File: src/rtl/mult_pkg.sv
// rtl/mult_pkg.sv - shared multiplier/accumulator constants, state type and saturating add
package mult_pkg;

    localparam int DATA_W = 8;

    typedef enum logic {
        ACCUM = 1'b0,
        HOLD  = 1'b1
    } acc_state_t;

    // Operands in 32-bit containers; result is {overflow, clamped sum}. acc_w must be below 32.
    function automatic logic [32:0] sat_add(input logic [31:0] acc, input logic [31:0] prod,
                                            input int unsigned acc_w);
        logic [32:0] full;
        logic [32:0] lim;
        full = {1'b0, acc} + {1'b0, prod};
        lim  = (33'd1 << acc_w) - 33'd1;
        if (full > lim) begin
            return {1'b1, lim[31:0]};
        end
        return {1'b0, full[31:0]};
    endfunction

endpackage

File: src/rtl/sat_adder.sv
// rtl/sat_adder.sv - combinational unsigned add of a product into an accumulator, clamped to all-ones
module sat_adder
    import mult_pkg::*;
#(
    parameter int DATA_W = mult_pkg::DATA_W,
    parameter int ACC_W  = 16
) (
    input  logic [ACC_W-1:0]  acc,
    input  logic [DATA_W-1:0] prod,
    output logic [ACC_W-1:0]  sum,
    output logic              ovf
);

    logic [32:0] r;
    logic        unused_hi;

    assign r         = sat_add(32'(acc), 32'(prod), ACC_W);
    assign sum       = r[ACC_W-1:0];
    assign ovf       = r[32];
    assign unused_hi = ^r[31:ACC_W];

endmodule

File: src/rtl/prod_accum.sv
// rtl/prod_accum.sv - groups LEN accepted products into a saturating sum with a held valid/ready result
module prod_accum
    import mult_pkg::*;
#(
    parameter int DATA_W = mult_pkg::DATA_W,
    parameter int ACC_W  = 16,
    parameter int LEN    = 4,
    localparam int CNT_W = $clog2(LEN + 1)
) (
    input  logic              clk,
    input  logic              rst_n,
    input  logic              clear,
    input  logic              in_valid,
    output logic              in_ready,
    input  logic [DATA_W-1:0] prod,
    output logic              out_valid,
    input  logic              out_ready,
    output logic [ACC_W-1:0]  sum,
    output logic              sum_sat,
    output logic [CNT_W-1:0]  cnt
);

    localparam logic [CNT_W-1:0] LAST = CNT_W'(LEN - 1);

    acc_state_t       state, state_next;
    logic [ACC_W-1:0] acc, acc_next, add_sum, sum_next;
    logic             flag, flag_next, add_ovf, sat_next, ov_next;
    logic [CNT_W-1:0] cnt_next;

    assign in_ready = (state == ACCUM) || out_ready;

    sat_adder #(.DATA_W(DATA_W), .ACC_W(ACC_W)) u_add (
        .acc  (acc),
        .prod (prod),
        .sum  (add_sum),
        .ovf  (add_ovf)
    );

    // acc is always zero in HOLD, so add_sum there is simply the new product.
    always_comb begin
        state_next = state;
        acc_next   = acc;
        flag_next  = flag;
        cnt_next   = cnt;
        sum_next   = sum;
        sat_next   = sum_sat;
        ov_next    = out_valid;
        if (clear) begin
            state_next = ACCUM;
            acc_next   = '0;
            flag_next  = 1'b0;
            cnt_next   = '0;
            ov_next    = 1'b0;
        end else begin
            case (state)
                ACCUM: begin
                    if (in_valid) begin
                        if (cnt == LAST) begin
                            sum_next   = add_sum;
                            sat_next   = flag | add_ovf;
                            ov_next    = 1'b1;
                            state_next = HOLD;
                            acc_next   = '0;
                            flag_next  = 1'b0;
                            cnt_next   = '0;
                        end else begin
                            acc_next  = add_sum;
                            flag_next = flag | add_ovf;
                            cnt_next  = cnt + CNT_W'(1);
                        end
                    end
                end
                HOLD: begin
                    if (out_ready) begin
                        if (!in_valid) begin
                            ov_next    = 1'b0;
                            state_next = ACCUM;
                        end else if (LEN == 1) begin
                            sum_next = add_sum;
                            sat_next = 1'b0;
                        end else begin
                            ov_next    = 1'b0;
                            state_next = ACCUM;
                            acc_next   = add_sum;
                            cnt_next   = CNT_W'(1);
                        end
                    end
                end
                default: state_next = ACCUM;
            endcase
        end
    end

    always_ff @(posedge clk or negedge rst_n) begin
        if (!rst_n) begin
            state     <= ACCUM;
            acc       <= '0;
            flag      <= 1'b0;
            cnt       <= '0;
            sum       <= '0;
            sum_sat   <= 1'b0;
            out_valid <= 1'b0;
        end else begin
            state     <= state_next;
            acc       <= acc_next;
            flag      <= flag_next;
            cnt       <= cnt_next;
            sum       <= sum_next;
            sum_sat   <= sat_next;
            out_valid <= ov_next;
        end
    end

endmodule
File: config.mk
export PLATFORM = ihp-sg13g2
export DESIGN_NAME = prod_accum
export DESIGN_NICKNAME = d
export VERILOG_FILES = /design/src/rtl/mult_pkg.sv /design/src/rtl/sat_adder.sv /design/src/rtl/prod_accum.sv
export SDC_FILE = /design/constraint.sdc
export NUM_CORES = 1
export LEC_CHECK = 0
export ABC_AREA = 1
export BUFFER_PORTS_ARGS = -buffer_cell sg13g2_buf_4
export CAP_MARGIN = 20
export CORE_MARGIN = 35
export CORE_UTILIZATION = 40
export DETAILED_ROUTE_END_ITERATION = 6
export SYNTH_ARGS = -nofsm -noshare
export SYNTH_HDL_FRONTEND = slang
export SYNTH_HIERARCHICAL = 1
export SYNTH_SLANG_ARGS = --single-unit
File: constraint.sdc
create_clock -name clk -period 1.8 [get_ports clk]
set_clock_uncertainty 0.15 [all_clocks]
set_input_delay 0.36 -clock clk [delete_from_list [all_inputs] [get_ports clk]]
set_output_delay 0.36 -clock clk [all_outputs]
set_load 0.1 [all_outputs]
* Yosys cells after proc, flatten, opt, wreduce, memory -nomap -nowiden *
Index checks and enable logic that the tools add are counted.

storage, ports and cells
  register bits after elaboration = 39
  output and inout bits = 22
  input port bits = 13

cells by class
  add/sub/neg operators = 2
  bitwise logic cells = 3
  reductions and logical operators = 6
  magnitude comparators = 1
  equal/unequal tests = 6
  mux-type cells = 29

operator list
  kind                    number
  $mux W16                5
  $mux W33                2
  $gt A33 B16 Y1 const B  1
  $pmux W16 S2            1
  $add A16 B8 Y17         1
  $mux W3                 5
  $mux W1                 13
  $ne A3 B3 Y1 const B    3
  $pmux W3 S2             1
  $reduce_and A3 Y1       2
  $pmux W1 S2             2
  $reduce_and A4 Y1       1
  $add A3 B1 Y3 const B   1
  $eq A3 B2 Y1 const B    1
  $ne A3 B2 Y1 const B    1
  $ne A2 B2 Y1 const B    1
  $not A1 Y1              2
  $reduce_and A2 Y1       1
  $reduce_bool A2 Y1      1
  $logic_or A1 B1 Y1      1
  $or A1 B1 Y1            1

* Longest topological paths before layout *
Gate-level depths: netlist of run 1.

  word-level depth = 9
  mapped depth = 18
  gate-level depth less buffers = 17

* By module *
Netlist of run 1, hierarchy kept.

by module, submodules not included
  module      area each (µm²)  cells each  seq. area each (µm²)  times used
  prod_accum  3264.1           201         1910.6                1
  sat_adder   832.8            94          0.0                   1

* Worst setup path before layout of run 1 *
Ideal clock, no wire load.

  kind = input-to-reg
  from = input prod[0]
  to = register acc[11]
  path buffers = 1
  arrival time = 1.672 ns
  path slack = -0.139 ns
  library setup time = 0.117 ns
  stages = 18
  path through = nand2_2 > o21ai_1 > nand2_1 > nand3_1 > nand3_1 > nand2_2 > nand2_2 > nand2_2 > nand2_2 > nand2_2 > nand3_1 > nor2_2 > nand2_2 > buf_8 > o21ai_1 > nor2b_1 > nand3_1 > nand2_1

on the way
  word-level cells in the longest chain between the ends = 8
  elaborated cells between the ends (all ways) = 10
  classes of those cells = 1 x add/sub; 1 x order compare; 8 x mux

ends and longest elaborated chain
  element                             RTL line                            source
  from (decl)                         prod_accum.sv:15                    input logic [DATA_W-1:0] prod,
  $add A16 B8 Y17 (*)                 mult_pkg.sv:16                      full = {1'b0, acc} + {1'b0, prod};
  $gt A33 B16 Y1                      mult_pkg.sv:18                      if (full > lim) begin
  $mux W1                             mult_pkg.sv:18
  $mux W33 (*)                        mult_pkg.sv:21                      return {1'b0, full[31:0]};
  via add_sum[11]                     prod_accum.sv:26                    logic [ACC_W-1:0] acc, acc_next, add_sum, sum_next;
  $mux W16, on equally long branches  prod_accum.sv:75, prod_accum.sv:58
  $mux W16, on equally long branches  prod_accum.sv:74, prod_accum.sv:57
  $pmux W16 S2 (*)                    prod_accum.sv:55                    case (state)
  $mux W16 (*)                        prod_accum.sv:48                    if (clear) begin
  to (signal assigned)                prod_accum.sv:105                   acc <= acc_next;
  to (decl)                           prod_accum.sv:26

The timed path passes the listed nets; every way through them passes the cells marked *. The select of a mux whose other input is x is not followed.
A chain may end at the register's enable or synchronous reset.

* Worst setup path after layout of run 1 *
  from = input prod[1]
  to = register acc[11]

Same word-level chain as after synthesis.

==> impl_metrics.yaml, run 1 <==
status:
  outcome: "finished with violations"
  failed_checks: "setup timing"
clocking:
  cts_hold_buf: 0
  clk_latency_ps: 230
  clock-sinks: 39
  clockBufferDepth: 2
  cts_htree_levels: 3
  cts_root_buf: "buf_4"
  tritoncts: "built"
  cts_buffers: 9
  cts.clk_slew.worst_paths_ps: 40
floorplanning:
  die_w_um: 171
  io_pins: 35
  initial_core_util: 0.414
  row_count: 26
  nWellTaps: 0
  die_h_um: 171
  die_area_sq_um: 29300
  core_sq_um: 9910
placement:
  portBuffers: 34
  gp_congestion: 0.507
  dp.cells: 376
  dp_hpwl_mm: 6.75
  place_ws_ps: -275
final_layout:
  fin_nets: 423
  fill_cells: 600
  layout.cells.non_filler: 409
  final_common_cell: "nand2_1"
  drive_above_1_share: 0.178
  mostFrequentLayoutCells: "96 x nand2_1, 77 x buf_1, 42 x buf_4"
  area_delta_synth_final_pct: 27.9
  num_antenna_cells: 0
logic_synthesis:
  synth-compound-area-share: 0.0399
  syn_nets: 308
  synth_xor_area_frac: 0.0354
  synthesis.area_sq_um: 4100
  synth-simple-area-share: 0.387
  synth_comb_area_leader: "simple AND/OR/NAND/NOR gates"
  synthMuxAreaShare: 0
  ys_top_cells_by_area: "dfrbpq_1 47%, nand2_1 18%, nand3_1 8.9%, nor2b_1 4.0%, nand2_2 3.5%"
  yosysTopAreaCell: "dfrbpq_1"
  seq_area_frac_synth: 0.466
  synth.distinct_cells: 25
  synth_top_area_frac: 0.466
  post_synth.cell_area_avg_sq_um: 13.9
  synth_cells: 295
  yosysWarningCount: 4
  ys_seq_elements: 39
pwr:
  clockPowerShare: 0.156
  leakagePower_nw: 315
  p_per_area_nw_per_um2: 464
  p_sw_mw: 0.700
  power_frac_seq: 0.558
  peakVddDrop_mv: 4.71
  cellInternalPower_mw: 1.73
  p_sw_frac: 0.288
  power_frac_comb: 0.286
  p_total_mw: 2.43
detailed_routing:
  finalWirelength_mm: 8.81
  antenna_left: 0
  vias: 2211
  firstDrtPassIters: 4
  vias_per_cell: 5.41
  wl_per_cell_um: 21.5
  dr.first_iter.drc_count: 138
  drc: 0
worst_setup_path:
  start_kind: "input port"
  reg2reg_slack_ps: -50
  cp.required_ps: 1750
  cp.arrival_ps: 1810
  timing.rr.end: "acc[11]"
  worstSetupPathType: "input port to register"
  rr_worst_depth: 18
  cp_max_fo: 5
  timing.rr.start: "acc[0]"
  crit_path_end_kind: "register"
sta:
  drv_fanout: 0
  grt_setup_unrepaired: "yes"
  fmax_mhz: 537
  finalHoldViolations: 0
  fin_ws_ps: -60.5
  totalNegativeSetupSlack_ps: -403
  tightest_slew_ps: 263
  setup_violations: 17
  timing.final.crit_share: 1.03
  slew_viol_final: 0
  fin_crit_ps: 1860
  relSlewSlack: 0.895
flow_run:
  drv_cap: 0
grt:
  antenna_found_initial: 0
  grt_pass1_vias: 2197
  track_usage: 0.0414
  grt_max_degree: 9
  grt-ovfl-total: 0
  grt_pass1_wl_mm: 13.8
hold_path:
  holdCritStartpoint: "sum[3]"
  holdPathEnd: "sum[3]"
  hp-class: "register to register"
  hold_depth: 2
-- worst max-delay path: stages --
cell     delay [ps]
buf_4            70
nor2_2           40
o21ai_1         120
nand2_1         100
nand3_1          70
nand3_1         110
nand2_2          60
nand2_2          50
nand2_2          40
nand2_2          50
nand2_2          40
nand3_1         110
nor2_2          100
nand2_2         100
buf_8           110
o21ai_1          50
nor2b_1         120
nand3_1          80
nand2_1          50
-- area by class of cell --
class | count | area [sq um] | share of cell area
timing repair buffer | 114 | 1120 | 0.213
clock buffer | 9 | 131 | 0.0249
inverter | 26 | 149 | 0.0284
sequential | 39 | 1910 | 0.365
clock inverter | 1 | 5.44 | 0.00104
multi-input combinational | 220 | 1920 | 0.367
-- cells in the mapped netlist, drive strengths merged --
| library cell | count |
|---|---|
| nand4 | 2 |
| nand3 | 40 |
| nand2 | 112 |
| a21oi | 9 |
| and2 | 1 |
| xor2 | 5 |
| nor3 | 3 |
| nand2b | 2 |
| and3 | 1 |
| dfrbpq | 39 |
| nor2b | 18 |
| nor2 | 12 |
| inv | 26 |
| xnor2 | 5 |
| buf | 10 |
| or2 | 1 |
| o21ai | 9 |
-- stage by stage --
stage / util / instance area (sq um) / hold slack, ps
3_5_place_dp: 0.493 / 4880 / 131
4_1_cts: 0.526 / 5210 / 143
2_1_floorplan: - / 4100 / 128
6_report: 0.529 / 5240 / 139
3_3_place_gp: 0.493 / 4880 / 130
5_1_grt: 0.529 / 5240 / 154
-- sequential cells by signal, summed over array words and instances (netlist names) --
register   flops
out_valid      1
sum_sat        1
acc           16
cnt            3
sum           16
flag           1
state          1
-- cell families after synthesis --
group	after synthesis
compound gates	18
xor+xnor	10
buf+inv	36
flops	39
simple gates	192
-- worst max-delay path by stage --
stage               slack (ps)      end     from  cells past startpoint
CTS                        -10  acc[11]   acc[0]                     18
floorplan                 -130  acc[11]  prod[0]                     18
detailed placement        -270  acc[11]  prod[0]                     19
global placement          -230   acc[2]  prod[0]                     19
global route              -210  acc[11]   acc[0]                     18
finish                     -60  acc[11]  prod[1]                     19
-- routing by layer --
metal / share of wire / track usage / wire length (um) / vias up
Metal5: 0 / 0 / 0 / -
Metal4: 0.035 / 0 / 309 / 0
Metal3: 0.42 / 0.0649 / 3660 / 51
Metal2: 0.55 / 0.105 / 4840 / 969
Metal1: - / - / - / 1191
-- repair_timing --
item,in CTS,in global routing
pin swaps,4,14
setup endpoints to repair,19,34
resized for setup,4,7
setup buffers,23,3
-- power by group through the flow --
stage	Clock [mW]	Combinational, mW	Sequential (mW)
floorplan	0	0.177	1.65
global placement	0	0.671	1.37
detailed placement	0	0.674	1.37
CTS	0.392	0.697	1.35
global route	0.427	0.742	1.36
finish	0.380	0.695	1.36
Note: power is estimated with default switching activity, not from simulation.
==> run 2: changes to the inputs <==
Settings changed: RECOVER_POWER set to 100.
==> run 2 against run 1 <==
The run still ends with setup timing unresolved. Final cell count did not move. Wire length is 0.18% lower. First-iteration DRC count increased by 0.72%. Sequential power barely moved. Critical path depth unchanged. Non-clock buffer count did not move.
==> impl_metrics.yaml, run 2 (same netlist as run 1, synthesis figures left out) <==
detailed_routing:
  dr.first_iter.drc_count: 139
  antenna_left: 0
  vias_per_cell: 5.40
  wl_per_cell_um: 21.5
  drc: 0
  vias: 2210
  finalWirelength_mm: 8.79
  firstDrtPassIters: 5
worst_setup_path:
  rr_worst_depth: 18
  crit_start: "prod[1]"
  cp_max_fo: 5
  crit_path_end_kind: "register"
  worstSetupPathType: "input port to register"
  timing.rr.start: "acc[0]"
  cp.required_ps: 1750
  start_kind: "input port"
  cp.arrival_ps: 1830
status:
  failed_checks: "setup timing"
  outcome: "finished with violations"
sta:
  fin_crit_ps: 1880
  relSlewSlack: 0.822
  grt_setup_unrepaired: "yes"
  slew_viol_final: 0
  totalNegativeSetupSlack_ps: -676
  tightest_slew_ps: 448
  finalHoldViolations: 0
  fin_ws_ps: -75.4
  drv_fanout: 0
  setup_violations: 22
  fmax_mhz: 533
  timing.final.crit_share: 1.04
placement:
  place_area_sq_um: 4880
  dp_hpwl_mm: 6.75
  gp_congestion: 0.507
  portBuffers: 34
final_layout:
  area_delta_synth_final_pct: 23.6
  mostFrequentLayoutCells: "100 x buf_1, 98 x nand2_1, 40 x nand3_1"
  num_antenna_cells: 0
  reg.largest.list: "acc (16), sum (16), cnt (3)"
  final_common_cell: "buf_1"
  final_cell_area_sq_um: 5060
  drive_above_1_share: 0.117
  fin_nets: 423
clocking:
  cts_root_buf: "buf_4"
  clk_latency_ps: 230
  cts_hold_buf: 0
  clock-sinks: 39
  clockBufferDepth: 2
  cts_htree_levels: 3
  cts.clk_slew.worst_paths_ps: 40
  cts_buffers: 9
  tritoncts: "built"
grt:
  grt_max_degree: 9
  track_usage: 0.0414
  grt_pass1_wl_mm: 13.8
  grt-ovfl-total: 0
  grt_pass1_vias: 2197
  antenna_found_initial: 0
floorplanning:
  die_w_um: 171
  core_sq_um: 9910
  die_area_sq_um: 29300
  nWellTaps: 0
  die_h_um: 171
  initial_core_util: 0.414
  io_pins: 35
  row_count: 26
pwr:
  leakagePower_nw: 320
  peakVddDrop_mv: 3.82
  p_total_mw: 2.36
  p_per_area_nw_per_um2: 467
hold_path:
  hp-class: "register to register"
  hold_depth: 2
  holdCritStartpoint: "sum[3]"
flow_run:
  drv_cap: 0
## run 2: final cells by class
type / instances / area, sq um
fillers: 616 / 4840
flip-flops and latches: 39 / 1910
multi-input cells: 220 / 1910
repair buffers: 114 / 951
inverters: 26 / 149
clock buffers: 9 / 131
clock inverters: 1 / 5.44
## run 2: where the power goes
part	internal (mW)	total, mW	switching, mW
clock network	0.185	0.380	0.195
registers	1.32	1.35	0.0341
logic	0.171	0.636	0.465
## run 2: worst max-delay path, cell delays in order
cell and delay [ps]:
buf_4 70, nor2_2 30, o21ai_1 120, nand2_1 100
nand3_1 70, nand3_1 110, nand2_2 60, nand2_2 50
nand2_2 40, nand2_2 50, nand2_2 40, nand3_1 120
nor2_2 100, nand2_2 100, buf_8 110, o21ai_1 50
nor2b_1 120, nand3_1 80, nand2_1 50
## run 2: timing repair
item,4_1_cts,5_1_grt
hold endpoints to repair,0,0
endpoints found under the setup margin,19,34
gates resized for setup,4,7
setup buffers,23,3
pin swaps,4,14
## run 2: through the flow
stage	setup WS (ps)	hold slack (ps)	instances	utilization
6_report	-75.4	134	409	0.511
5_1_grt	-212	153	409	0.511
4_1_cts	-14.3	143	409	0.526
3_5_place_dp	-275	131	376	0.493
3_3_place_gp	-226	130	376	0.493
2_1_floorplan	-128	128	295	-
## run 2: path summary, 6_finish.rpt
path,end,slack (ps)
min,sum[3],130
min reg2reg,sum[3],130
max,acc[11],-80
max in group asynchronous,sum[13],730
max reg2reg,acc[11],-70
min in group asynchronous,acc[1],380
## run 2: per-layer routing
layer   vias to the layer above  routed length [um]  GRT usage
Metal1                     1189                   -          -
Metal2                      962                4780      0.105
Metal3                       59                3650     0.0649
Metal4                        0                 367          0
Metal5                        -                   0          0
==> run 3: changes to the inputs <==
--- a/config.mk
+++ b/config.mk
@@ -9,5 +9,5 @@
 export BUFFER_PORTS_ARGS = -buffer_cell sg13g2_buf_4
 export CAP_MARGIN = 20
-export CORE_MARGIN = 35
+export CORE_MARGIN = 20
 export CORE_UTILIZATION = 40
 export DETAILED_ROUTE_END_ITERATION = 6
--- a/constraint.sdc
+++ b/constraint.sdc
@@ -3,3 +3,3 @@
 set_input_delay 0.36 -clock clk [delete_from_list [all_inputs] [get_ports clk]]
 set_output_delay 0.36 -clock clk [all_outputs]
-set_load 0.1 [all_outputs]
+set_load 0.005 [all_outputs]
==> run 3 against run 2 <==
The flow still finishes with violations (setup timing). Register-to-register slack got worse by 170 ps. Clock power barely moved. Flip-flop and latch count did not move. Sequential share of layout area fell by 1.8 points. Non-clock buffer count rose by 6. Hold slack barely moved. Clock-buffer cell count did not move. Via count rose by 3.0%. Critical path type unchanged. Critical endpoint is now acc[0]. Worst setup slack got worse by 180 ps.
==> impl_metrics.yaml, run 3 (same netlist as run 1, synthesis figures left out) <==
status:
  outcome: "finished with violations"
  failed_checks: "setup timing"
clocking:
  cts_buffers: 9
  clock-sinks: 39
  tritoncts: "built"
  cts_hold_buf: 0
  clockBufferDepth: 2
  cts.clk_slew.worst_paths_ps: 40
  cts_root_buf: "buf_4"
  clk_latency_ps: 230
  cts_htree_levels: 3
worst_setup_path:
  rr_worst_depth: 19
  worstSetupPathType: "input port to register"
  crit_slowest_cell: "o21ai_1"
  crit_start: "prod[0]"
  cp.required_ps: 1760
  crit_chain: "buf_4 -> nand2_2 -> o21ai_1 -> buf_1 -> nand2_2 -> nand3_1 -> nand3_1 -> nand2_2 -> nand2_2 -> nand2_2 -> nand2_2 -> nand2_2 -> nand3_1 -> nor2_2 -> nand2_2 -> buf_8 -> o21ai_1 -> nor2b_1 -> nand3_1 -> nand2_1"
  reg2reg_slack_ps: -240
  timing.rr.end: "acc[0]"
  crit_family: "simple AND/OR/NAND/NOR gates"
  start_kind: "input port"
  timing.rr.start: "acc[0]"
  path_buf_inv: 3
  cp_max_fo: 6
  crit_path_end_kind: "register"
  cpMostUsedCell: "nand2_2"
  cp.arrival_ps: 2010
  critPathMaxStageDelay_ps: 130
pwr:
  leakagePower_nw: 312
  p_total_mw: 2.14
  p_per_area_nw_per_um2: 402
  peakVddDrop_mv: 7.91
floorplanning:
  initial_core_util: 0.414
  io_pins: 35
  nWellTaps: 0
  core_sq_um: 9910
  row_count: 26
  die_area_sq_um: 19900
  die_w_um: 141
  die_h_um: 141
placement:
  gp_congestion: 0.468
  portBuffers: 34
  dp_hpwl_mm: 6.35
  dp.cells: 377
detailed_routing:
  dr.first_iter.drc_count: 171
  drc: 0
  firstDrtPassIters: 4
  finalWirelength_mm: 8.71
  vias_per_cell: 5.48
  antenna_left: 0
  wl_per_cell_um: 21.0
  vias: 2276
grt:
  grt_pass1_wl_mm: 13.5
  use_metal2: 0.159
  antenna_found_initial: 0
  grt_pass1_vias: 2202
  grt-ovfl-total: 0
  grt_use_metal4: 0.000954
  grtUsagemetal3: 0.0927
  grt_max_degree: 9
  grt_busiest_layer: "Metal2"
  track_usage: 0.0610
final_layout:
  layout.cells.non_filler: 415
  num_antenna_cells: 0
  fin_nets: 429
  area_delta_synth_final_pct: 29.8
  fill_cells: 577
  final_common_cell: "nand2_1"
  drive_above_1_share: 0.147
  mostFrequentLayoutCells: "92 x nand2_1, 83 x buf_1, 40 x nand3_1"
  reg.largest.list: "acc (16), sum (16), cnt (3)"
hold_path:
  holdPathEnd: "sum[14]"
  hp-class: "register to register"
  hold_depth: 2
  holdCritStartpoint: "sum[14]"
sta:
  relSlewSlack: 0.902
  timing.final.crit_share: 1.14
  drv_fanout: 0
  slew_viol_final: 0
  fmax_mhz: 487
  fin_ws_ps: -253
  fin_crit_ps: 2050
  grt_setup_unrepaired: "yes"
  tightest_slew_ps: 245
  finalHoldViolations: 0
  setup_violations: 34
flow_run:
  drv_cap: 0
-- run 3: cell types whose count changed in the layout (fill, tap and decap cells not counted) --
cell / previous run / this run
buf_1: 100 / 83
nor2_1: 9 / 8
buf_4: 19 / 20
nor2b_2: 2 / 6
nand2_2: 14 / 20
dlygate4sd2_1: 0 / 22
nor2b_1: 16 / 12
inv_1: 25 / 24
nor2_2: 3 / 4
nand2_1: 98 / 92
inv_4: 1 / 2
-- run 3: how the worst max path moves through the flow --
stage / to / slack (ps) / cells after the start
floorplan: acc[11] / -130 / 18
global placement: acc[0] / -240 / 19
detailed placement: acc[8] / -320 / 19
CTS: acc[0] / -50 / 18
global route: acc[0] / -420 / 19
finish: acc[0] / -250 / 20
-- run 3: where the power goes --
part           switching (mW)  internal, mW
Sequential             0.0322          1.31
Clock                   0.198         0.185
Combinational           0.184         0.224
Total                   0.414          1.72
-- run 3: repair_timing --
item,in CTS,in global routing
setup buffers,27,7
pin swaps,8,15
endpoints found under the setup margin,34,34
gates resized for setup,6,19
-- run 3: worst reg2reg max path, stage delays in order (launching register included) --
cell,delay (ps)
dfrbpq_2,200
nand2_2,50
o21ai_1,130
buf_1,120
nand2_2,60
nand3_1,60
nand3_1,130
nand2_2,70
nand2_2,60
nand2_2,30
nand2_2,50
nand2_2,40
nand3_1,120
nor2_2,110
nand2_2,100
buf_8,120
o21ai_1,50
nor2b_1,130
nand3_1,110
nand2_1,60
-- run 3: stage by stage --
stage	util	cell area (sq um)	hold WS (ps)	setup slack [ps]	setup TNS [ps]
after floorplan	-	4100	122	-128	-1260
after global placement	0.493	4880	129	-239	-6620
after detailed placement	0.493	4880	132	-323	-9310
after CTS	0.530	5250	145	-52.5	-449
after global routing	0.537	5320	151	-424	-11070
final	0.537	5320	135	-253	-5280
-- run 3: area by class of cell --
cell class / count / area (sq um) / area share
sequential: 39 / 1910 / 0.360
timing repair buffer: 120 / 1160 / 0.218
clock buffer: 9 / 131 / 0.0246
clock inverter: 1 / 5.44 / 0.00102
multi-input combinational: 220 / 1950 / 0.367
inverter: 26 / 154 / 0.0290
-- run 3: routing by layer --
layer / wire length, um / up-vias
Metal5: 0 / -
Metal1: - / 1202
Metal4: 358 / 0
Metal3: 3520 / 58
Metal2: 4830 / 1016
